The PDK used here is IHP SG13G2 with a modified .lib file: the timing, capacitance and power values were changed, while the .lef, .gds and wire RC files are unchanged. All results below are for the modified .lib, and differ from what the original PDK gives.

--- src/rtl/alu_seq_pkg.sv ---
// Shared types for the sequential accumulator ALU: opcode encoding and FSM states.
package alu_seq_pkg;

  localparam int OPCODE_W = 4;

  // Opcodes 0-7 keep the legacy combinational ALU encoding; 8-15 are extensions.
  typedef enum logic [OPCODE_W-1:0] {
    OP_PASS0 = 4'd0,
    OP_PASS1 = 4'd1,
    OP_ADD   = 4'd2,
    OP_AND   = 4'd3,
    OP_XOR   = 4'd4,
    OP_LDA   = 4'd5,
    OP_PASS6 = 4'd6,
    OP_PASS7 = 4'd7,
    OP_SUB   = 4'd8,
    OP_OR    = 4'd9,
    OP_ADC   = 4'd10,
    OP_SHL   = 4'd11,
    OP_SHR   = 4'd12,
    OP_MUL   = 4'd13,
    OP_CLR   = 4'd14,
    OP_NOP   = 4'd15
  } opcode_t;

  typedef enum logic [1:0] {
    IDLE  = 2'd0,
    SHIFT = 2'd1,
    MUL   = 2'd2
  } state_t;

  // True for the two opcodes that may run as iterative shifts.
  function automatic logic is_shift(input opcode_t op);
    return (op == OP_SHL) || (op == OP_SHR);
  endfunction

endpackage

--- src/rtl/alu_seq_core.sv ---
// Combinational evaluator for every single-cycle opcode. Opcodes that the top
// runs iteratively (SHL/SHR/MUL) fall through here as "hold", which is also
// exactly what a zero-distance shift or a MUL without a multiplier needs.
module alu_seq_core
  import alu_seq_pkg::*;
#(
  parameter int WIDTH = 8
) (
  input  logic [OPCODE_W-1:0] opcode,
  input  logic [WIDTH-1:0]    accum,
  input  logic [WIDTH-1:0]    data,
  input  logic                carry,
  output logic [WIDTH-1:0]    nxt_accum,
  output logic                nxt_carry
);

  logic [WIDTH:0] add_w;
  logic [WIDTH:0] adc_w;
  logic [WIDTH:0] sub_w;

  // One extra bit on each path carries the carry-out / borrow.
  assign add_w = {1'b0, accum} + {1'b0, data};
  assign adc_w = add_w + {{WIDTH{1'b0}}, carry};
  assign sub_w = {1'b0, accum} - {1'b0, data};

  // Select the result for the decoded opcode; default holds accum and carry.
  always_comb begin
    nxt_accum = accum;
    nxt_carry = carry;
    case (opcode_t'(opcode))
      OP_ADD: begin
        nxt_accum = add_w[WIDTH-1:0];
        nxt_carry = add_w[WIDTH];
      end
      OP_ADC: begin
        nxt_accum = adc_w[WIDTH-1:0];
        nxt_carry = adc_w[WIDTH];
      end
      OP_SUB: begin
        nxt_accum = sub_w[WIDTH-1:0];
        nxt_carry = sub_w[WIDTH];
      end
      OP_AND: nxt_accum = accum & data;
      OP_XOR: nxt_accum = accum ^ data;
      OP_OR:  nxt_accum = accum | data;
      OP_LDA: nxt_accum = data;
      OP_CLR: begin
        nxt_accum = '0;
        nxt_carry = 1'b0;
      end
      default: begin
        nxt_accum = accum;
        nxt_carry = carry;
      end
    endcase
  end

endmodule

--- src/rtl/alu_seq_acc.sv ---
// Accumulator ALU with carry/zero flags, valid/ready input and iterative
// shift (one bit per cycle) and shift-add multiply. The architectural
// accum/carry/zero only change when an op completes.
module alu_seq_acc
  import alu_seq_pkg::*;
#(
  parameter int WIDTH  = 8,
  parameter int MUL_EN = 1
) (
  input  logic                clk,
  input  logic                rst_n,
  input  logic                in_valid,
  output logic                in_ready,
  input  logic [OPCODE_W-1:0] opcode,
  input  logic [WIDTH-1:0]    data,
  output logic [WIDTH-1:0]    accum,
  output logic                carry,
  output logic                zero,
  output logic                out_valid,
  output logic                busy
);

  localparam int SHW = $clog2(WIDTH);
  localparam int CW  = $clog2(WIDTH + 1);

  state_t             state;
  state_t             state_nxt;
  logic [CW-1:0]      cnt;
  logic [CW-1:0]      cnt_nxt;

  opcode_t            op;
  logic [SHW-1:0]     shamt;
  logic               accept;
  logic               start_shift;
  logic               start_mul;
  logic               cnt_last;

  logic [WIDTH-1:0]   core_accum;
  logic               core_carry;

  // Working registers: never visible on the ports.
  logic               shr_dir;
  logic [WIDTH-1:0]   work;
  logic [WIDTH-1:0]   mcand;
  logic [2*WIDTH-1:0] prod;

  logic [WIDTH-1:0]   shf_nxt;
  logic               shf_out;
  logic [WIDTH:0]     mul_sum;
  logic [2*WIDTH-1:0] prod_nxt;

  logic               vld_p0;
  logic [WIDTH-1:0]   res_accum_p0;
  logic               res_carry_p0;

  assign op          = opcode_t'(opcode);
  assign shamt       = data[SHW-1:0];
  assign in_ready    = (state == IDLE);
  assign busy        = ~in_ready;
  assign accept      = in_valid && in_ready;
  assign start_shift = accept && is_shift(op) && (shamt != '0);
  assign start_mul   = accept && (op == OP_MUL) && (MUL_EN != 0);
  assign cnt_last    = (cnt == CW'(1));

  alu_seq_core #(
    .WIDTH(WIDTH)
  ) u_core (
    .opcode    (opcode),
    .accum     (accum),
    .data      (data),
    .carry     (carry),
    .nxt_accum (core_accum),
    .nxt_carry (core_carry)
  );

  // One shift step; carry takes the bit that falls off the end.
  always_comb begin
    if (shr_dir) begin
      shf_nxt = {1'b0, work[WIDTH-1:1]};
      shf_out = work[0];
    end else begin
      shf_nxt = {work[WIDTH-2:0], 1'b0};
      shf_out = work[WIDTH-1];
    end
  end

  // One shift-add step: multiplier sits in the low half of prod and is
  // consumed LSB first while partial sums shift in from the top.
  always_comb begin
    mul_sum  = {1'b0, prod[2*WIDTH-1:WIDTH]} + (prod[0] ? {1'b0, mcand} : '0);
    prod_nxt = {mul_sum, prod[WIDTH-1:1]};
  end

  // Next-state, counter and completion result.
  always_comb begin
    state_nxt    = state;
    cnt_nxt      = cnt;
    vld_p0       = 1'b0;
    res_accum_p0 = accum;
    res_carry_p0 = carry;
    case (state)
      IDLE: begin
        if (start_shift) begin
          state_nxt = SHIFT;
          cnt_nxt   = CW'(shamt);
        end else if (start_mul) begin
          state_nxt = MUL;
          cnt_nxt   = CW'(WIDTH);
        end else if (accept) begin
          vld_p0       = 1'b1;
          res_accum_p0 = core_accum;
          res_carry_p0 = core_carry;
        end
      end
      SHIFT: begin
        cnt_nxt = cnt - CW'(1);
        if (cnt_last) begin
          state_nxt    = IDLE;
          vld_p0       = 1'b1;
          res_accum_p0 = shf_nxt;
          res_carry_p0 = shf_out;
        end
      end
      MUL: begin
        cnt_nxt = cnt - CW'(1);
        if (cnt_last) begin
          state_nxt    = IDLE;
          vld_p0       = 1'b1;
          res_accum_p0 = prod_nxt[WIDTH-1:0];
          res_carry_p0 = |prod_nxt[2*WIDTH-1:WIDTH];
        end
      end
      default: state_nxt = IDLE;
    endcase
  end

  // ---- stage p0 -> p1: architectural state and completion pulse ----
  // State register, iteration counter and flags; reset aborts any op.
  always_ff @(posedge clk or negedge rst_n) begin
    if (!rst_n) begin
      state     <= IDLE;
      cnt       <= '0;
      accum     <= '0;
      carry     <= 1'b0;
      zero      <= 1'b1;
      out_valid <= 1'b0;
    end else begin
      state     <= state_nxt;
      cnt       <= cnt_nxt;
      out_valid <= vld_p0;
      if (vld_p0) begin
        accum <= res_accum_p0;
        carry <= res_carry_p0;
        zero  <= (res_accum_p0 == '0);
      end
    end
  end

  // Working registers: loaded on entry to SHIFT/MUL, stepped each cycle there.
  always_ff @(posedge clk) begin
    if (start_shift) begin
      work    <= accum;
      shr_dir <= (op == OP_SHR);
    end else if (state == SHIFT) begin
      work <= shf_nxt;
    end
    if (start_mul) begin
      mcand <= accum;
      prod  <= {{WIDTH{1'b0}}, data};
    end else if (state == MUL) begin
      prod <= prod_nxt;
    end
  end

endmodule
--- config.mk ---
export PLATFORM = ihp-sg13g2
export DESIGN_NAME = alu_seq_acc
export DESIGN_NICKNAME = d
export VERILOG_FILES = /design/src/rtl/alu_seq_pkg.sv /design/src/rtl/alu_seq_core.sv /design/src/rtl/alu_seq_acc.sv
export SDC_FILE = /design/constraint.sdc
export NUM_CORES = 1
export LEC_CHECK = 0
export BUFFER_PORTS_ARGS = -buffer_cell sg13g2_buf_2
export CAP_MARGIN = 40
export CORE_MARGIN = 18
export CORE_UTILIZATION = 50
export CTS_BUF_LIST = sg13g2_buf_2
export DETAILED_ROUTE_END_ITERATION = 8
export GPL_ROUTABILITY_DRIVEN = 0
export GPL_TIMING_DRIVEN = 1
export LIB_FILES = /design/modified/sg13g2_stdcell_typ_1p20V_25C.lib
export PLACE_DENSITY = 0.7
export SYNTH_ARGS = -nofsm -noshare
export SYNTH_HDL_FRONTEND = slang
export SYNTH_HIERARCHICAL = 1
export SYNTH_SLANG_ARGS = --single-unit
--- constraint.sdc ---
create_clock -name clk -period 2.15 [get_ports clk]
set_clock_uncertainty 0.1 [all_clocks]
set_input_delay 0.43 -clock clk [delete_from_list [all_inputs] [get_ports clk]]
set_output_delay 0.43 -clock clk [all_outputs]
set_load 0.02 [all_outputs]
--- ihp-sg13g2_excerpts/config.mk ---
# From ihp-sg13g2/config.mk (excerpt)
# A value set with ?= is a default, which the design's own settings replace.
export DONT_USE_CELLS += \
sg13g2_lgcp_1 \
sg13g2_sighold \
sg13g2_slgcp_1 \
sg13g2_dfrbp_2
export CORE_MARGIN ?= 17.5
export PLACE_DENSITY ?= 0.65
export MIN_ROUTING_LAYER    ?= Metal2
export MAX_ROUTING_LAYER    ?= Metal5
--- ihp-sg13g2_excerpts/tech.lef ---
# From ihp-sg13g2/lef/sg13g2_tech.lef (excerpt)
LAYER Metal2
  TYPE ROUTING ;
  DIRECTION VERTICAL ;
  PITCH 0.48 ;
  WIDTH 0.20 ;
END Metal2
LAYER Metal3
  TYPE ROUTING ;
  DIRECTION HORIZONTAL ;
  PITCH 0.42 ;
  WIDTH 0.20 ;
END Metal3
LAYER Metal4
  TYPE ROUTING ;
  DIRECTION VERTICAL ;
  PITCH 0.48 ;
  WIDTH 0.20 ;
END Metal4
LAYER Metal5
  TYPE ROUTING ;
  DIRECTION HORIZONTAL ;
  PITCH 0.42 ;
  WIDTH 0.20 ;
END Metal5
# From ihp-sg13g2/lef/sg13g2_stdcell.lef (excerpt)
SITE CoreSite
  CLASS CORE ;
  SIZE 0.48 BY 3.78 ;
END CoreSite
--- ihp-sg13g2_excerpts/setRC.tcl ---
# From ihp-sg13g2/setRC.tcl (excerpt)
# kohm/um and pF/um, for estimates until the routed wires are extracted.
set_layer_rc -layer Metal2 -resistance 2.53519E-03 -capacitance 1.69121E-04
set_layer_rc -layer Metal3 -resistance 1.54329E-03 -capacitance 1.82832E-04
set_layer_rc -layer Metal4 -resistance 6.31424E-04 -capacitance 1.66454E-04
set_layer_rc -layer Metal5 -resistance 6.84051E-04 -capacitance 8.57431E-05
set_wire_rc -signal -resistance 2.07259E-03 -capacitance 1.73072E-04
set_wire_rc -clock -resistance 2.48603E-03 -capacitance 1.44812E-04
--- ihp-sg13g2_excerpts/modified/cells.lib ---
/* modified .lib (not the original values) */
/* An excerpt, not the whole library; the values are the modified ones that the flow read. Cells:
   for some kinds of gate, the type with the most total area after synthesis (run 1). It also covers
   part of the worst setup path after synthesis (run 1). Delay tables are given for some arcs of
   that path, cut to the rows and columns near its slews and loads. Where several tables fit an
   arc's edges, the slowest sets its delay; tables that set no delay on this path are left out. The
   other tables are samples, cut to their first index points. Everything else is left out. */
/* /design/modified/sg13g2_stdcell_typ_1p20V_25C.lib (modified) */
library (sg13g2_stdcell_typ_1p20V_25C) {
  delay_model : table_lookup;
  capacitive_load_unit (1,pf);
  leakage_power_unit : "1pW";
  time_unit : "1ns";
  voltage_unit : "1V";
  nom_voltage : 1.2;
  power_lut_template (POWER_7x7ds1) {
    variable_1 : input_transition_time;
    variable_2 : total_output_net_capacitance;
  }
  lu_table_template (TIMING_DELAY_7x7ds1) {
    variable_1 : input_net_transition;
    variable_2 : total_output_net_capacitance;
  }
  power_lut_template (passive_POWER_7x1ds1) {
    variable_1 : input_transition_time;
  }
  cell (sg13g2_a21oi_1) {
    area : 9.072;
    cell_leakage_power : 295.351;
    pin (Y) {
      direction : "output";
      function : "!((A1*A2)+B1)";
    }
    pin (A1) {
      direction : "input";
      capacitance : 0.00343587;
      rise_capacitance : 0.00340395;
      fall_capacitance : 0.00346779;
    }
    pin (A2) {
      direction : "input";
      capacitance : 0.00347642;
      rise_capacitance : 0.00352923;
      fall_capacitance : 0.0034236;
    }
    pin (B1) {
      direction : "input";
      capacitance : 0.00328125;
      rise_capacitance : 0.00336163;
      fall_capacitance : 0.00320088;
    }
  }
  cell (sg13g2_a22oi_1) {
    area : 10.8486;
    pin (Y) {
      direction : "output";
      function : "!((A1*A2)+(B1*B2))";
      timing () {
        related_pin : "B2";
        timing_sense : negative_unate;
        timing_type : combinational;
        when : "(A1 * !A2)";
        cell_fall (TIMING_DELAY_7x7ds1) {
          index_1 ("0.0186, 0.0966");
          index_2 ("0.001, 0.0234");
          values ( \
            "0.0190315, 0.0706794", \
            "0.0329177, 0.0937305" \
          );
        }
      }
    }
    pin (A1) {
      direction : "input";
      capacitance : 0.00353812;
      rise_capacitance : 0.00351185;
      fall_capacitance : 0.00356438;
    }
    pin (A2) {
      direction : "input";
      capacitance : 0.00352909;
      rise_capacitance : 0.00358765;
      fall_capacitance : 0.00347054;
    }
    pin (B1) {
      direction : "input";
      capacitance : 0.00346317;
      rise_capacitance : 0.00361956;
      fall_capacitance : 0.0033068;
    }
    pin (B2) {
      direction : "input";
      capacitance : 0.00343754;
      rise_capacitance : 0.00350982;
      fall_capacitance : 0.00336528;
    }
  }
  cell (sg13g2_and2_1) {
    area : 9.072;
    cell_leakage_power : 381.18;
    pin (X) {
      direction : "output";
      function : "(A*B)";
      timing () {
        related_pin : "A";
        timing_sense : positive_unate;
        timing_type : combinational;
        cell_rise (TIMING_DELAY_7x7ds1) {
          index_1 ("0.0186, 0.0966");
          index_2 ("0.001, 0.0234, 0.039");
          values ( \
            "0.0437563, 0.0891541, 0.117998", \
            "0.0650016, 0.111042, 0.139836" \
          );
        }
      }
    }
    pin (A) {
      direction : "input";
      capacitance : 0.00211032;
      rise_capacitance : 0.00211183;
      fall_capacitance : 0.00210881;
    }
    pin (B) {
      direction : "input";
      capacitance : 0.00210498;
      rise_capacitance : 0.00214928;
      fall_capacitance : 0.00206067;
    }
  }
  cell (sg13g2_buf_1) {
    area : 7.2576;
    cell_leakage_power : 271.38;
    pin (X) {
      direction : "output";
      function : "A";
    }
    pin (A) {
      direction : "input";
      capacitance : 0.00187861;
      rise_capacitance : 0.00190297;
      fall_capacitance : 0.00185426;
    }
  }
  cell (sg13g2_buf_2) {
    area : 9.072;
    pin (X) {
      direction : "output";
      function : "A";
      timing () {
        related_pin : "A";
        timing_sense : positive_unate;
        timing_type : combinational;
        cell_rise (TIMING_DELAY_7x7ds1) {
          index_1 ("0.0186, 0.0966, 0.174");
          index_2 ("0.001, 0.0468, 0.078");
          values ( \
            "0.0493401, 0.111058, 0.149571", \
            "0.0822874, 0.144956, 0.183427", \
            "0.103605, 0.167578, 0.206107" \
          );
        }
      }
    }
    pin (A) {
      direction : "input";
      capacitance : 0.00217399;
      rise_capacitance : 0.00221029;
      fall_capacitance : 0.00213768;
    }
  }
  cell (sg13g2_dfrbpq_1) {
    area : 48.9888;
    cell_leakage_power : 1286.5;
    pin (Q) {
      direction : "output";
      function : "IQ";
      timing () {
        related_pin : "CLK";
        timing_sense : non_unate;
        timing_type : rising_edge;
        cell_rise (TIMING_DELAY_7x7ds1) {
          index_1 ("0.0186, 0.0966");
          index_2 ("0.001, 0.0234, 0.039");
          values ( \
            "0.106292, 0.150658, 0.180113", \
            "0.13184, 0.176597, 0.206131" \
          );
        }
      }
    }
    pin (CLK) {
      direction : "input";
      capacitance : 0.00304665;
      rise_capacitance : 0.00326629;
      fall_capacitance : 0.0027904;
      internal_power () {
        rise_power (passive_POWER_7x1ds1) {
          index_1 ("0.0186, 0.0966, 0.174");
          values ( \
            "0.0119305, 0.0115133, 0.0115419" \
          );
        }
      }
    }
    pin (D) {
      direction : "input";
      capacitance : 0.00156158;
      rise_capacitance : 0.00155048;
      fall_capacitance : 0.00157269;
    }
    pin (RESET_B) {
      direction : "input";
      capacitance : 0.00559533;
      rise_capacitance : 0.00560625;
      fall_capacitance : 0.00558622;
    }
    ff (IQ,IQN) {
      clear : "RESET_B'";
      clocked_on : "CLK";
      next_state : "D";
    }
  }
  cell (sg13g2_inv_1) {
    area : 5.4432;
    cell_leakage_power : 138.607;
    pin (Y) {
      direction : "output";
      function : "!(A)";
      timing () {
        related_pin : "A";
        timing_sense : negative_unate;
        timing_type : combinational;
        cell_rise (TIMING_DELAY_7x7ds1) {
          index_1 ("0.0186, 0.0966");
          index_2 ("0.001, 0.0234, 0.039");
          values ( \
            "0.0123388, 0.0509381, 0.0768822", \
            "0.0239, 0.0764274, 0.103405" \
          );
        }
      }
    }
    pin (A) {
      direction : "input";
      capacitance : 0.00240866;
      rise_capacitance : 0.00245213;
      fall_capacitance : 0.0023652;
    }
  }
  cell (sg13g2_mux2_1) {
    area : 18.144;
    cell_leakage_power : 667.579;
    pin (X) {
      direction : "output";
      function : "(!S*A0)+(S*A1)";
      timing () {
        related_pin : "S";
        timing_sense : negative_unate;
        timing_type : combinational;
        when : "(A0 * !A1)";
        cell_fall (TIMING_DELAY_7x7ds1) {
          index_1 ("0.0186, 0.0966");
          index_2 ("0.001, 0.0234");
          values ( \
            "0.119202, 0.176028", \
            "0.147913, 0.204677" \
          );
        }
      }
    }
    pin (A0) {
      direction : "input";
      capacitance : 0.00239127;
      rise_capacitance : 0.00242779;
      fall_capacitance : 0.00235475;
    }
    pin (A1) {
      direction : "input";
      capacitance : 0.00248076;
      rise_capacitance : 0.00251713;
      fall_capacitance : 0.0024444;
    }
    pin (S) {
      direction : "input";
      capacitance : 0.00434327;
      rise_capacitance : 0.00438307;
      fall_capacitance : 0.00430347;
    }
  }
  cell (sg13g2_nand2_1) {
    area : 7.2576;
    cell_leakage_power : 118.619;
    pin (Y) {
      direction : "output";
      function : "!(A*B)";
      internal_power () {
        related_pin : "B";
        rise_power (POWER_7x7ds1) {
          index_1 ("0.0186, 0.0966");
          index_2 ("0.001, 0.0234");
          values ( \
            "0.00151534, 0.00162995", \
            "0.00139683, 0.0015242" \
          );
        }
      }
    }
    pin (A) {
      direction : "input";
      capacitance : 0.00349198;
      rise_capacitance : 0.00354244;
      fall_capacitance : 0.00344151;
    }
    pin (B) {
      direction : "input";
      capacitance : 0.00360353;
      rise_capacitance : 0.0037462;
      fall_capacitance : 0.00346084;
    }
  }
  cell (sg13g2_nand3_1) {
    area : 9.072;
    pin (Y) {
      direction : "output";
      function : "!(A*B*C)";
      timing () {
        related_pin : "B";
        timing_sense : negative_unate;
        timing_type : combinational;
        cell_fall (TIMING_DELAY_7x7ds1) {
          index_1 ("0.0186, 0.0966, 0.174");
          index_2 ("0.001, 0.0234, 0.039");
          values ( \
            "0.0373204, 0.13205, 0.197151", \
            "0.0555106, 0.156145, 0.221574", \
            "0.0675058, 0.178228, 0.244799" \
          );
        }
      }
    }
    pin (A) {
      direction : "input";
      capacitance : 0.00348452;
      rise_capacitance : 0.00352805;
      fall_capacitance : 0.003441;
    }
    pin (B) {
      direction : "input";
      capacitance : 0.00364148;
      rise_capacitance : 0.00376904;
      fall_capacitance : 0.00351392;
    }
    pin (C) {
      direction : "input";
      capacitance : 0.0036048;
      rise_capacitance : 0.0037513;
      fall_capacitance : 0.00345829;
    }
  }
  cell (sg13g2_nor2_1) {
    area : 7.2576;
    cell_leakage_power : 110.288;
    pin (Y) {
      direction : "output";
      function : "!(A+B)";
    }
    pin (A) {
      direction : "input";
      capacitance : 0.00285824;
      rise_capacitance : 0.00283145;
      fall_capacitance : 0.00288503;
    }
    pin (B) {
      direction : "input";
      capacitance : 0.00274392;
      rise_capacitance : 0.0028132;
      fall_capacitance : 0.00267462;
    }
  }
  cell (sg13g2_nor3_1) {
    area : 9.072;
    pin (Y) {
      direction : "output";
      function : "!(A+B+C)";
      timing () {
        related_pin : "B";
        timing_sense : negative_unate;
        timing_type : combinational;
        cell_rise (TIMING_DELAY_7x7ds1) {
          index_1 ("0.0186, 0.0966, 0.174");
          index_2 ("0.001, 0.0234, 0.039");
          values ( \
            "0.0442239, 0.167502, 0.252296", \
            "0.0598194, 0.185314, 0.270336", \
            "0.0697023, 0.201582, 0.286655" \
          );
        }
      }
    }
    pin (A) {
      direction : "input";
      capacitance : 0.00283032;
      rise_capacitance : 0.00279192;
      fall_capacitance : 0.00286871;
    }
    pin (B) {
      direction : "input";
      capacitance : 0.00284092;
      rise_capacitance : 0.00283189;
      fall_capacitance : 0.00284997;
    }
    pin (C) {
      direction : "input";
      capacitance : 0.00272483;
      rise_capacitance : 0.00279761;
      fall_capacitance : 0.00265206;
    }
  }
  cell (sg13g2_o21ai_1) {
    area : 9.072;
    cell_leakage_power : 240.616;
    pin (Y) {
      direction : "output";
      function : "!((A1+A2)*B1)";
      timing () {
        related_pin : "B1";
        timing_sense : negative_unate;
        timing_type : combinational;
        when : "(!A1 * A2)";
        cell_fall (TIMING_DELAY_7x7ds1) {
          index_1 ("0.0186, 0.0966, 0.174");
          index_2 ("0.001, 0.0234");
          values ( \
            "0.0277846, 0.114133", \
            "0.0467, 0.150064", \
            "0.0567444, 0.180779" \
          );
        }
      }
      internal_power () {
        related_pin : "B1";
        rise_power (POWER_7x7ds1) {
          index_1 ("0.0186, 0.0966");
          index_2 ("0.001, 0.0234, 0.039");
          values ( \
            "0.00207137, 0.00269951, 0.00269018", \
            "0.00188378, 0.00241082, 0.00245849" \
          );
        }
      }
    }
    pin (A1) {
      direction : "input";
      capacitance : 0.00404586;
      rise_capacitance : 0.00415702;
      fall_capacitance : 0.0039347;
    }
    pin (A2) {
      direction : "input";
      capacitance : 0.00400872;
      rise_capacitance : 0.00423305;
      fall_capacitance : 0.00378439;
    }
    pin (B1) {
      direction : "input";
      capacitance : 0.00385156;
      rise_capacitance : 0.00395954;
      fall_capacitance : 0.00374357;
    }
  }
  cell (sg13g2_or2_1) {
    area : 9.072;
    cell_leakage_power : 175.789;
    pin (X) {
      direction : "output";
      function : "(A+B)";
      timing () {
        related_pin : "A";
        timing_sense : positive_unate;
        timing_type : combinational;
        cell_rise (TIMING_DELAY_7x7ds1) {
          index_1 ("0.0186, 0.0966");
          index_2 ("0.001, 0.0234, 0.039");
          values ( \
            "0.038893, 0.0844153, 0.114384", \
            "0.064536, 0.110419, 0.140425" \
          );
        }
      }
    }
    pin (A) {
      direction : "input";
      capacitance : 0.001975;
      rise_capacitance : 0.00196744;
      fall_capacitance : 0.00198255;
    }
    pin (B) {
      direction : "input";
      capacitance : 0.0018377;
      rise_capacitance : 0.00187917;
      fall_capacitance : 0.00179622;
    }
  }
  cell (sg13g2_tiehi) {
    area : 7.2576;
    cell_leakage_power : 124.261;
    pin (L_HI) {
      direction : "output";
      function : "1";
    }
  }
  cell (sg13g2_xor2_1) {
    area : 14.5152;
    cell_leakage_power : 502.702;
    pin (X) {
      direction : "output";
      function : "(A^B)";
      timing () {
        related_pin : "A";
        timing_sense : non_unate;
        timing_type : combinational;
        cell_rise (TIMING_DELAY_7x7ds1) {
          index_1 ("0.0186, 0.0966, 0.174");
          index_2 ("0.001, 0.0234, 0.039");
          values ( \
            "0.0393466, 0.127747, 0.188292", \
            "0.0585175, 0.149924, 0.210666", \
            "0.0702495, 0.168592, 0.229843" \
          );
        }
      }
    }
    pin (A) {
      direction : "input";
      capacitance : 0.00465367;
      rise_capacitance : 0.00470906;
      fall_capacitance : 0.00459827;
    }
    pin (B) {
      direction : "input";
      capacitance : 0.00415984;
      rise_capacitance : 0.00422558;
      fall_capacitance : 0.0040941;
    }
  }
}
# results with the modified .lib
======== Use of the excerpt's cells after synthesis (run 1) ========
instances and area
  cell              number  total area (µm²)
  dfrbpq_1          50      2,449.4
  o21ai_1           82      743.9
  nand2_1           80      580.6
  mux2_1            27      489.9
  a21oi_1           39      353.8
  nor2_1            42      304.8
  a22oi_1           26      282.1
  nand3_1           26      235.9
  xor2_1            16      232.2
  buf_1             31      225.0
  inv_1             30      163.3
  buf_2             15      136.1
  nor3_1            14      127.0
  or2_1             14      127.0
  and2_1            13      117.9
  tiehi             1       7.3
  other types (19)  140     1,781.7
  all cells         646     8,358.0

======== Cell delays on the worst setup path before layout (run 1) ========
OpenSTA, ideal clock, no wires.
launch
  path type ............................... input -> register
  input arrival ........................... 0.4300 ns
arcs
  cell      arc    edges       input slew (ns)  fanout  output load (pF)  arc delay (ns)  arrival at the output (ns)
  buf_2     A->X   rise->rise  0.0000           9       0.0319            0.0830          0.5130
  nand2_1   A->Y   rise->fall  0.0658           1       0.0037            0.0398          0.5528
  o21ai_1   B1->Y  fall->rise  0.0297           3       0.0102            0.0570          0.6098
  a21o_2    A1->X  rise->rise  0.1253           4       0.0135            0.0856          0.6954
  a221oi_1  B1->Y  rise->fall  0.0262           2       0.0049            0.0359          0.7313
  nor2_1    A->Y   fall->rise  0.0526           3       0.0111            0.0699          0.8013
  mux2_1    S->X   rise->fall  0.0692           1       0.0053            0.1487          0.9500
  nor4_2    C->Y   fall->rise  0.0358           1       0.0038            0.0703          1.0203
  nand3_1   B->Y   rise->fall  0.0596           1       0.0034            0.0574          1.0777
  a221oi_1  A1->Y  fall->rise  0.0401           1       0.0040            0.0776          1.1554
  o21ai_1   B1->Y  rise->fall  0.0660           2       0.0044            0.0541          1.2094
  nor3_1    B->Y   fall->rise  0.0474           1       0.0035            0.0639          1.2733
  a22oi_1   B2->Y  rise->fall  0.0549           1       0.0016            0.0269          1.3002
at the end point
  arrival time ............................ 1.3002 ns
  data required time ...................... 1.9683 ns
  path slack .............................. 0.6680 ns

# results with the modified .lib
==> results of run 1 <==
-- logic make-up (layout without fill, tap and decap cells) --
group                  after synthesis  count (layout)  synth area share, %
AND/OR/NAND/NOR                    268             268                28.33
AO/OA/AOI/OAI                      191             191                23.72
buffers and inverters               82             128                8.010
flip-flops                          50              50                29.31
XOR/XNOR                            27              27                4.689
multiplexers                        27              27                5.861
other                                1              33              0.08683
-- layer usage --
layer,global-route usage (%),wire length (um),vias to the layer above,share of wire (%)
Metal4,0.2349,830,0,4.5
Metal5,0,0,-,0
Metal1,-,-,2427,-
Metal2,23.98,9604,2243,52
Metal3,13.95,7922,172,43
-- layout make-up --
type	count	area, um2	share of cell area (%)
Tie cell	33	239.5	2.705
Multi-Input combinational cell	513	5233	59.10
Clock buffer	9	81.65	0.9221
Sequential cell	50	2449	27.66
Timing Repair Buffer	83	655.0	7.398
Clock inverter	6	32.66	0.3689
Inverter	30	163.3	1.844
-- flip-flops by register name, summed over array words and instances (netlist names) --
register / flops
prod: 16
carry: 1
work: 8
zero: 1
state: 2
mcand: 8
shr_dir: 1
accum: 8
out_valid: 1
cnt: 4
-- layout by cell type, fill, tap and decap left out, types with 2 or more instances in the layout --
master | Yosys | layout
sg13g2_o21ai_1 | 82 | 82
sg13g2_nand2_1 | 80 | 80
sg13g2_buf_1 | 31 | 54
sg13g2_dfrbpq_1 | 50 | 50
sg13g2_nor2_1 | 42 | 42
sg13g2_a21oi_1 | 39 | 39
sg13g2_buf_2 | 15 | 38
sg13g2_inv_1 | 30 | 36
sg13g2_tiehi | 1 | 33
sg13g2_mux2_1 | 27 | 27
sg13g2_nand3_1 | 26 | 26
sg13g2_a22oi_1 | 26 | 26
sg13g2_a221oi_1 | 23 | 23
sg13g2_nand2b_1 | 22 | 22
sg13g2_a21o_1 | 20 | 20
sg13g2_nor2b_1 | 16 | 16
sg13g2_xor2_1 | 16 | 16
sg13g2_or2_1 | 14 | 14
sg13g2_nor3_1 | 14 | 14
sg13g2_and2_1 | 13 | 13
sg13g2_xnor2_1 | 11 | 11
sg13g2_nor4_1 | 9 | 9
sg13g2_nand3b_1 | 6 | 6
sg13g2_and3_1 | 6 | 6
sg13g2_nand4_1 | 6 | 6
sg13g2_or4_1 | 5 | 5
sg13g2_and4_1 | 3 | 3
sg13g2_or3_1 | 2 | 2
sg13g2_nor4_2 | 2 | 2
-- stage by stage --
stage / util [%] / hold slack, ps / cells / total power [W]
after floorplan: - / 98.90 / 678 / 0.003493
after global placement: 54.47 / 97.72 / 709 / 0.003929
after detailed placement: 54.47 / 98.92 / 709 / 0.003982
after CTS: 55.18 / 113.7 / 724 / 0.004250
after global routing: 55.18 / 123.5 / 724 / 0.004540
final: 55.18 / 113.4 / 724 / 0.004265
-- worst paths after layout --
| path | startpoint | endpoint | cells past startpoint |
|---|---|---|---|
| max | data[1] | zero$_DFFE_PN1P_ | 14 |
| min | zero$_DFFE_PN1P_ | zero$_DFFE_PN1P_ | 2 |
| max reg2reg | accum[3]$_DFFE_PN0P_ | zero$_DFFE_PN1P_ | 12 |
| min reg2reg | zero$_DFFE_PN1P_ | zero$_DFFE_PN1P_ | 2 |
| max in group asynchronous | rst_n | accum[5]$_DFFE_PN0P_ | 2 |
| min in group asynchronous | rst_n | out_valid$_DFF_PN0_ | 1 |
-- where the power goes --
group          total, W  internal (W)  switching [W]
registers       0.00222       0.00190       0.000321
logic           0.00176      0.000610        0.00115
clock network  0.000284     0.0000648       0.000218
-- critical path, stage by stage --
cell and delay, ps:
sg13g2_buf_2 70, sg13g2_buf_1 110, sg13g2_a22oi_1 60, sg13g2_o21ai_1 160, sg13g2_a21o_2 100, sg13g2_a221oi_1 50, sg13g2_nor2_1 90, sg13g2_mux2_1 170
sg13g2_nor4_2 80, sg13g2_nand3_1 70, sg13g2_a221oi_1 80, sg13g2_o21ai_1 60, sg13g2_nor3_1 70, sg13g2_a22oi_1 30
==> flow_summary.yaml, run 1 <==
logic_synthesis:
  syn_inst: 646
  synth.area.top_cells: "sg13g2_dfrbpq_1 (29%), sg13g2_o21ai_1 (8.9%), sg13g2_nand2_1 (6.9%), sg13g2_mux2_1 (5.9%), sg13g2_a21oi_1 (4.2%)"
  mapped_cell_area_um2: 8359
  yosys_top_cell_by_area: "sg13g2_dfrbpq_1"
  synthTopCellsByCount: "sg13g2_o21ai_1 (82), sg13g2_nand2_1 (80), sg13g2_dfrbpq_1 (50)"
  yosysMostFrequentCell: "sg13g2_o21ai_1"
  synth_seq_cells: 50
  synth_top_cell_area_share_pct: 29.31
  dominantRegCellSynth: "sg13g2_dfrbpq_1"
  syn_area_per_cell_um2: 12.94
  ys_warn_count: 4
  synthDistinctLibCells: 35
  share_of_the_yosys_chip_area_belonging_to_registers_pct: 29.31
pwr:
  vdd.ir_drop.worst_v: 0.005551
  p_per_area_nw_per_um2: 481.7
  p_leak_nw: 1034
clocking:
  clkSinkCount: 50
  cts_hold_buf: 0
  cts_tree: "done"
  clockRootBuffer: "sg13g2_buf_2"
  clk_buf_depth: 2
  ctsHtreeMaxLevel: 3
  cts_setup_buffers: 0
  clock_buffers_created_by_tritoncts: 9
  clock_latency_reported_for_the_late_side_of_the_worst_skew_pair_ps: 220
  post_cts_resize_count: 0
  clkSlewWorstSetupHoldPaths_ps: 70
floorplanning:
  rows: 33
  die_width_um: 165.3
  tap_cells: 0
  fp.dieArea_um2: 27320
  io_pins: 28
  floorplan.core_area_um2: 16050
  die_y_um: 165.3
  initial_core_util_pct: 52.09
cells_and_area:
  final_nets: 735
  drive_above_1_share_pct: 5.939
  flow.area_growth_from_synthesis_pct: 5.926
  finish.instance_area_um2: 8854
  diodes: 0
  layout.filler_cells: 944
grt:
  grt_use_total_pct: 9.256
  grt_pass1_vias: 4596
  wire_length_of_the_first_global_routing_pass_mm: 29.45
  global_route.overflow_total: 0
  grt_max_degree: 9
  antenna_found_initial: 0
setup_path:
  crit_required_ps: 2200
  crit_fanout: 6
  crit_arrival_ps: 1640
  critical_path.endpoint_type: "flip-flop"
  crit_path_start_kind: "input pin"
  reg2reg_setup_slack_ps: 670
  worstSetupPathType: "input pin to flip-flop"
timing:
  final_worst_slack_ps: 561.1
  drv_fanout: 0
  timing.final.hold_violations: 0
  setup_viol_count_final: 0
  timing.setup.tns_ps: 0
  worst_slew_pin_slew_ps: 395.7
  timing_max_transition_violations_final: 0
  layout_worst_path_cycle_share_pct: 73.90
  timing.slew.headroom_pct: 84.22
  period_needed_ps: 1589
  rsz0062_at_grt: "false"
  max_freq_ghz: 0.6294
place:
  detailed_place_hpwl_mm: 14.71
  buffer_ports.inserted: 27
  dp_worst_setup_slack_ps: 344.3
  place_area_um2: 8740
route:
  postRouteWirelength_mm: 18.36
  dr.first_iter.drc_count: 376
  remaining_number_of_nets_flagged_by_the_antenna_check_after_routing: 0
  drc: 0
  dr_total_vias: 4842
  firstDrtPassIters: 4
  vias_per_cell: 6.688
  drt-wirelength-per-cell_um: 25.35
job:
  max_cap_viol_count: 0
status:
  run_status: "completed"
hold_path:
  min-delay-path-class: "flip-flop to flip-flop"
Power figures use the tool's default switching activity.
==> run 2: changes to the inputs <==
clock period = 1.55 ns   (was 2.15 ns; I/O delays follow)
# results with the modified .lib
==> flow_summary.yaml, run 2 (same netlist as run 1, synthesis figures left out) <==
status:
  run_status: "completed"
hold_path:
  min-delay-path-class: "flip-flop to flip-flop"
  holdPathStages: 2
  hold_path_startpoint: "zero$_DFFE_PN1P_"
grt:
  grt_pass1_vias: 4808
  wire_length_of_the_first_global_routing_pass_mm: 30.58
  grt_max_degree: 9
  global_route.overflow_total: 0
  antenna_found_initial: 0
  grt_use_total_pct: 9.661
setup_path:
  worstSetupPathType: "flip-flop to flip-flop"
  timing.critical_path.from: "accum[0]$_DFFE_PN0P_"
  crit_required_ps: 1600
  crit_end: "carry$_DFFE_PN0P_"
  critical_path.endpoint_type: "flip-flop"
  worstRegToRegCells: 11
  reg2reg_setup_slack_ps: 170
  crit_arrival_ps: 1430
  crit_path_start_kind: "flip-flop"
  crit_fanout: 8
  r2r-end: "carry$_DFFE_PN0P_"
  r2r-start: "accum[0]$_DFFE_PN0P_"
floorplanning:
  initial_core_util_pct: 52.09
  floorplan.core_area_um2: 16050
  rows: 33
  tap_cells: 0
  io_pins: 28
  fp.dieArea_um2: 27320
  die_width_um: 165.3
  die_y_um: 165.3
cells_and_area:
  post_layout_nonfiller_instances: 752
  leading_cell_type_in_the_layout_fill_and_taps_excluded: "sg13g2_o21ai_1"
  layout.filler_cells: 963
  finish.instance_area_um2: 9068
  flow.area_growth_from_synthesis_pct: 8.487
  layout.cells.most_common_list: "sg13g2_o21ai_1 (82), sg13g2_nand2_1 (80), sg13g2_buf_1 (76), sg13g2_dfrbpq_1 (50), sg13g2_buf_2 (44)"
  drive_above_1_share_pct: 6.516
  final_nets: 763
  largest_register_ffs: 16
  postLayoutCoreUtil_pct: 56.51
  largest-register: "prod"
  diodes: 0
pwr:
  p_leak_nw: 996.0
  vdd.ir_drop.worst_v: 0.01188
  p_per_area_nw_per_um2: 660.8
timing:
  rsz0062_at_grt: "false"
  max_freq_ghz: 0.7230
  period_needed_ps: 1383
  timing_max_transition_violations_final: 0
  fin_worst_hold_slack_ps: 126.3
  layout_worst_path_cycle_share_pct: 89.24
  setup_viol_count_final: 0
  timing.final.hold_violations: 0
  drv_fanout: 0
  timing.setup.tns_ps: 0
  worst_slew_pin_slew_ps: 367.9
  timing.slew.headroom_pct: 85.33
place:
  place_area_um2: 8954
  buffer_ports.inserted: 27
  dpl.cell_count: 737
  detailed_place_hpwl_mm: 15.25
route:
  dr.first_iter.drc_count: 405
  drt-wirelength-per-cell_um: 25.13
  firstDrtPassIters: 5
  vias_per_cell: 6.620
  remaining_number_of_nets_flagged_by_the_antenna_check_after_routing: 0
  postRouteWirelength_mm: 18.90
  drc: 0
  dr_total_vias: 4978
clocking:
  cts_hold_buf: 0
  ctsHtreeMaxLevel: 3
  clock_latency_reported_for_the_late_side_of_the_worst_skew_pair_ps: 230
  clock_buffers_created_by_tritoncts: 9
  clkSlewWorstSetupHoldPaths_ps: 80
  cts_tree: "done"
  cts_setup_buffers: 0
  clockRootBuffer: "sg13g2_buf_2"
  clk_buf_depth: 2
  post_cts_resize_count: 0
  clkSinkCount: 50
job:
  max_cap_viol_count: 0
## run 2: cell count changes in the layout (fill, tap and decap cells not counted), sizes merged
cell / delta
buf: +28
## run 2: worst max-delay path, cell delays in order, from the launching register on
cell and delay (ps):
sg13g2_dfrbpq_1 160, sg13g2_buf_1 160, sg13g2_xor2_1 100, sg13g2_and4_1 140, sg13g2_nand3_1 130, sg13g2_nor3_1 100, sg13g2_o21ai_1 90, sg13g2_nand4_1 60
sg13g2_o21ai_1 60, sg13g2_o21ai_1 100, sg13g2_o21ai_1 70, sg13g2_a22oi_1 40
## run 2: worst min path at each step
stage                         endpoint  slack (ps)
detailed placement    zero$_DFFE_PN1P_         100
global placement      zero$_DFFE_PN1P_         100
global route         prod[6]$_DFFE_PP_         110
floorplan           cnt[0]$_DFFE_PN0P_         100
CTS                   zero$_DFFE_PN1P_         120
finish                zero$_DFFE_PN1P_         130
## run 2: routing by layer
| metal | global-route usage, % | share of wire, % | wire [um] |
|---|---|---|---|
| Metal5 | 0 | 0 | 0 |
| Metal4 | 0.3021 | 5.5 | 1032 |
| Metal3 | 13.99 | 41 | 7828 |
| Metal2 | 25.71 | 53 | 10040 |
## run 2: layout make-up
type / instances / area [um2] / area share, %
multi-input combinational: 513 / 5233 / 57.70
inverter: 30 / 163.3 / 1.801
tie: 33 / 239.5 / 2.641
sequential: 50 / 2449 / 27.01
timing repair buffer: 111 / 869.1 / 9.584
clock inverter: 6 / 32.66 / 0.3601
clock buffer: 9 / 81.65 / 0.9004
## run 2: report_power, final
part           total, W  internal, W  switching, W
combinational   0.00257     0.000888       0.00168
clock          0.000388    0.0000897      0.000298
sequential      0.00303      0.00263      0.000402
## run 2: stage by stage
| stage | power [W] | setup slack (ps) |
|---|---|---|
| 2_1_floorplan | 0.004845 | 188.0 |
| 3_3_place_gp | 0.005513 | 42.58 |
| 3_5_place_dp | 0.005594 | -2.092 |
| 4_1_cts | 0.005973 | 198.9 |
| 5_1_grt | 0.006391 | 41.33 |
| 6_report | 0.005993 | 166.8 |
==> run 3: changes to the inputs <==
BUFFER_PORTS_ARGS = not set   (was -buffer_cell sg13g2_buf_2)
DONT_BUFFER_PORTS = 1   (was not set)
PLACE_DENSITY = 0.68   (was 0.7)
# results with the modified .lib
==> flow_summary.yaml, run 3 (same netlist as run 1, synthesis figures left out) <==
status:
  run_status: "completed"
pwr:
  power_frac_seq_pct: 52.6
  intPower_w: 0.003537
  netSwitchingFraction_pct: 39.13
  power.switching_w: 0.002274
  clockPowerShare_pct: 6.6
  p_per_area_nw_per_um2: 680.6
  vdd.ir_drop.worst_v: 0.02017
  combinationalPowerShare_pct: 40.7
  p_leak_nw: 1072
floorplanning:
  fp.dieArea_um2: 27320
  tap_cells: 0
  rows: 33
  die_width_um: 165.3
  io_pins: 28
  floorplan.core_area_um2: 16050
  initial_core_util_pct: 52.09
  die_y_um: 165.3
timing:
  period_needed_ps: 1388
  timing.slew.headroom_pct: 85.11
  rsz0062_at_grt: "false"
  layout_worst_path_cycle_share_pct: 89.55
  timing.setup.tns_ps: 0
  timing.final.hold_violations: 0
  timing_max_transition_violations_final: 0
  drv_fanout: 0
  max_freq_ghz: 0.7204
  setup_viol_count_final: 0
  worst_slew_pin_slew_ps: 373.3
route:
  routedLengthmetal2_mm: 9.161
  drt-wirelength-per-cell_um: 26.29
  remaining_number_of_nets_flagged_by_the_antenna_check_after_routing: 0
  dr.first_iter.drc_count: 384
  metal3_wirelength_mm: 7.786
  firstDrtPassIters: 5
  vias_per_cell: 6.924
  drc: 0
  dr_total_vias: 4757
  postRouteWirelength_mm: 18.06
  metal4RoutedLength_mm: 1.084
hold_path:
  min-delay-path-class: "input pin to async pin"
grt:
  grt_pass1_vias: 4334
  grt_max_degree: 35
  wire_length_of_the_first_global_routing_pass_mm: 28.21
  global_route.overflow_total: 0
  antenna_found_initial: 0
  grt_use_total_pct: 8.910
clocking:
  clockRootBuffer: "sg13g2_buf_2"
  post_cts_resize_count: 0
  clock_buffers_created_by_tritoncts: 9
  clock_latency_reported_for_the_late_side_of_the_worst_skew_pair_ps: 220
  cts_tree: "done"
  clkSinkCount: 50
  ctsHtreeMaxLevel: 3
  clk_buf_depth: 2
  clkSlewWorstSetupHoldPaths_ps: 70
place:
  buffer_ports.inserted: 0
  place_area_um2: 8417
  detailed_place_hpwl_mm: 14.13
setup_path:
  crit_required_ps: 1600
  cpMaxStageDelayCell: "sg13g2_dfrbpq_1"
  critPathBufInv: 2
  critPathMaxStageDelay_ps: 190
  crit_fanout: 7
  crit_path_start_kind: "flip-flop"
  family_of_cells_with_the_greatest_summed_delay_on_the_critical_path: "compound AO/OA/AOI/OAI gates"
  path_common_cell: "sg13g2_o21ai_1"
  worstSetupPathType: "flip-flop to flip-flop"
  critical_path.endpoint_type: "flip-flop"
  timing.critical_path.cells: "a22oi_1, o21ai_1, buf_2, a21o_2, a221oi_1, nor2_1, buf_1, a21oi_1, o21ai_1, nand4_1, o21ai_1, o21ai_1, o21ai_1, a22oi_1"
  crit_arrival_ps: 1430
cells_and_area:
  final_nets: 698
  layout.filler_cells: 946
  diodes: 0
  largest_register_ffs: 16
  layout.cells.most_common_list: "sg13g2_o21ai_1 (82), sg13g2_nand2_1 (80), sg13g2_dfrbpq_1 (50), sg13g2_nor2_1 (42), sg13g2_buf_1 (42)"
  flow.area_growth_from_synthesis_pct: 2.171
  largest-register: "prod"
  postLayoutCoreUtil_pct: 53.22
  drive_above_1_share_pct: 2.620
  leading_cell_type_in_the_layout_fill_and_taps_excluded: "sg13g2_o21ai_1"
  finish.instance_area_um2: 8540
job:
  max_cap_viol_count: 0
==> run 3: cell count changes in the layout (fill, tap and decap cells not counted), sizes merged <==
cell / before / now
buf: 120 / 55
==> run 3: routing by layer <==
layer	track usage, %	vias up	part of all wire, %
Metal4	0.4363	3	6.0
Metal3	13.62	183	43
Metal1	-	2356	-
Metal2	22.64	2215	51
Metal5	0	-	0.15
==> run 3: power by group through the flow <==
stage	Clock, W	Combinational [W]	Sequential, W
after global routing	0.000442	0.00264	0.00311
after floorplan	0	0.00188	0.00296
after CTS	0.000398	0.00233	0.00306
after global placement	0	0.00228	0.00309
after detailed placement	0	0.00232	0.00310
final	0.000386	0.00237	0.00306
==> run 3: final cells by class <==
cell class | instances | area (um2) | area share [%]
clock buffers | 9 | 81.65 | 0.9560
inverters | 30 | 163.3 | 1.912
clock inverters | 6 | 32.66 | 0.3824
multi-input cells | 513 | 5233 | 61.27
repair buffers | 46 | 341.1 | 3.994
flip-flops and latches | 50 | 2449 | 28.68
tie cells | 33 | 239.5 | 2.804
==> run 3: worst reg2reg max path: stages (launching register included) <==
cell and delay [ps]:
sg13g2_dfrbpq_1 190, sg13g2_a22oi_1 60, sg13g2_o21ai_1 80, sg13g2_buf_2 90
sg13g2_a21o_2 70, sg13g2_a221oi_1 40, sg13g2_nor2_1 60, sg13g2_buf_1 80
sg13g2_a21oi_1 20, sg13g2_o21ai_1 100, sg13g2_nand4_1 130, sg13g2_o21ai_1 110
sg13g2_o21ai_1 80, sg13g2_o21ai_1 50, sg13g2_a22oi_1 40
==> run 3: final timing paths <==
kind | from | endpoint | slack [ps] | cells past startpoint
worst max-delay path | accum[1]$_DFFE_PN0P_ | carry$_DFFE_PN0P_ | 160 | 14
worst min-delay path | rst_n | out_valid$_DFF_PN0_ | 60 | 0
worst max register to register | accum[1]$_DFFE_PN0P_ | carry$_DFFE_PN0P_ | 160 | 14
worst min register to register | prod[7]$_DFFE_PP_ | prod[7]$_DFFE_PP_ | 130 | 2
max in group asynchronous | rst_n | accum[1]$_DFFE_PN0P_ | 1270 | 0
min in group clk | data[6] | prod[6]$_DFFE_PP_ | 60 | 1
==> run 3: repair_timing <==
item	4_1_cts	5_1_grt
setup endpoints to repair	0	1
hold buffers	0	0
setup buffers	0	1
==> run 3: per-stage QoR <==
step                power [W]  hold WS (ps)  std cells  setup slack, ps
floorplan            0.004845         98.90        678            188.0
global placement     0.005366         112.9        671            55.18
detailed placement   0.005424         119.3        671            20.39
CTS                  0.005791         44.73        686            131.2
global route         0.006192         22.67        687            37.64
finish               0.005812         57.62        687            161.9
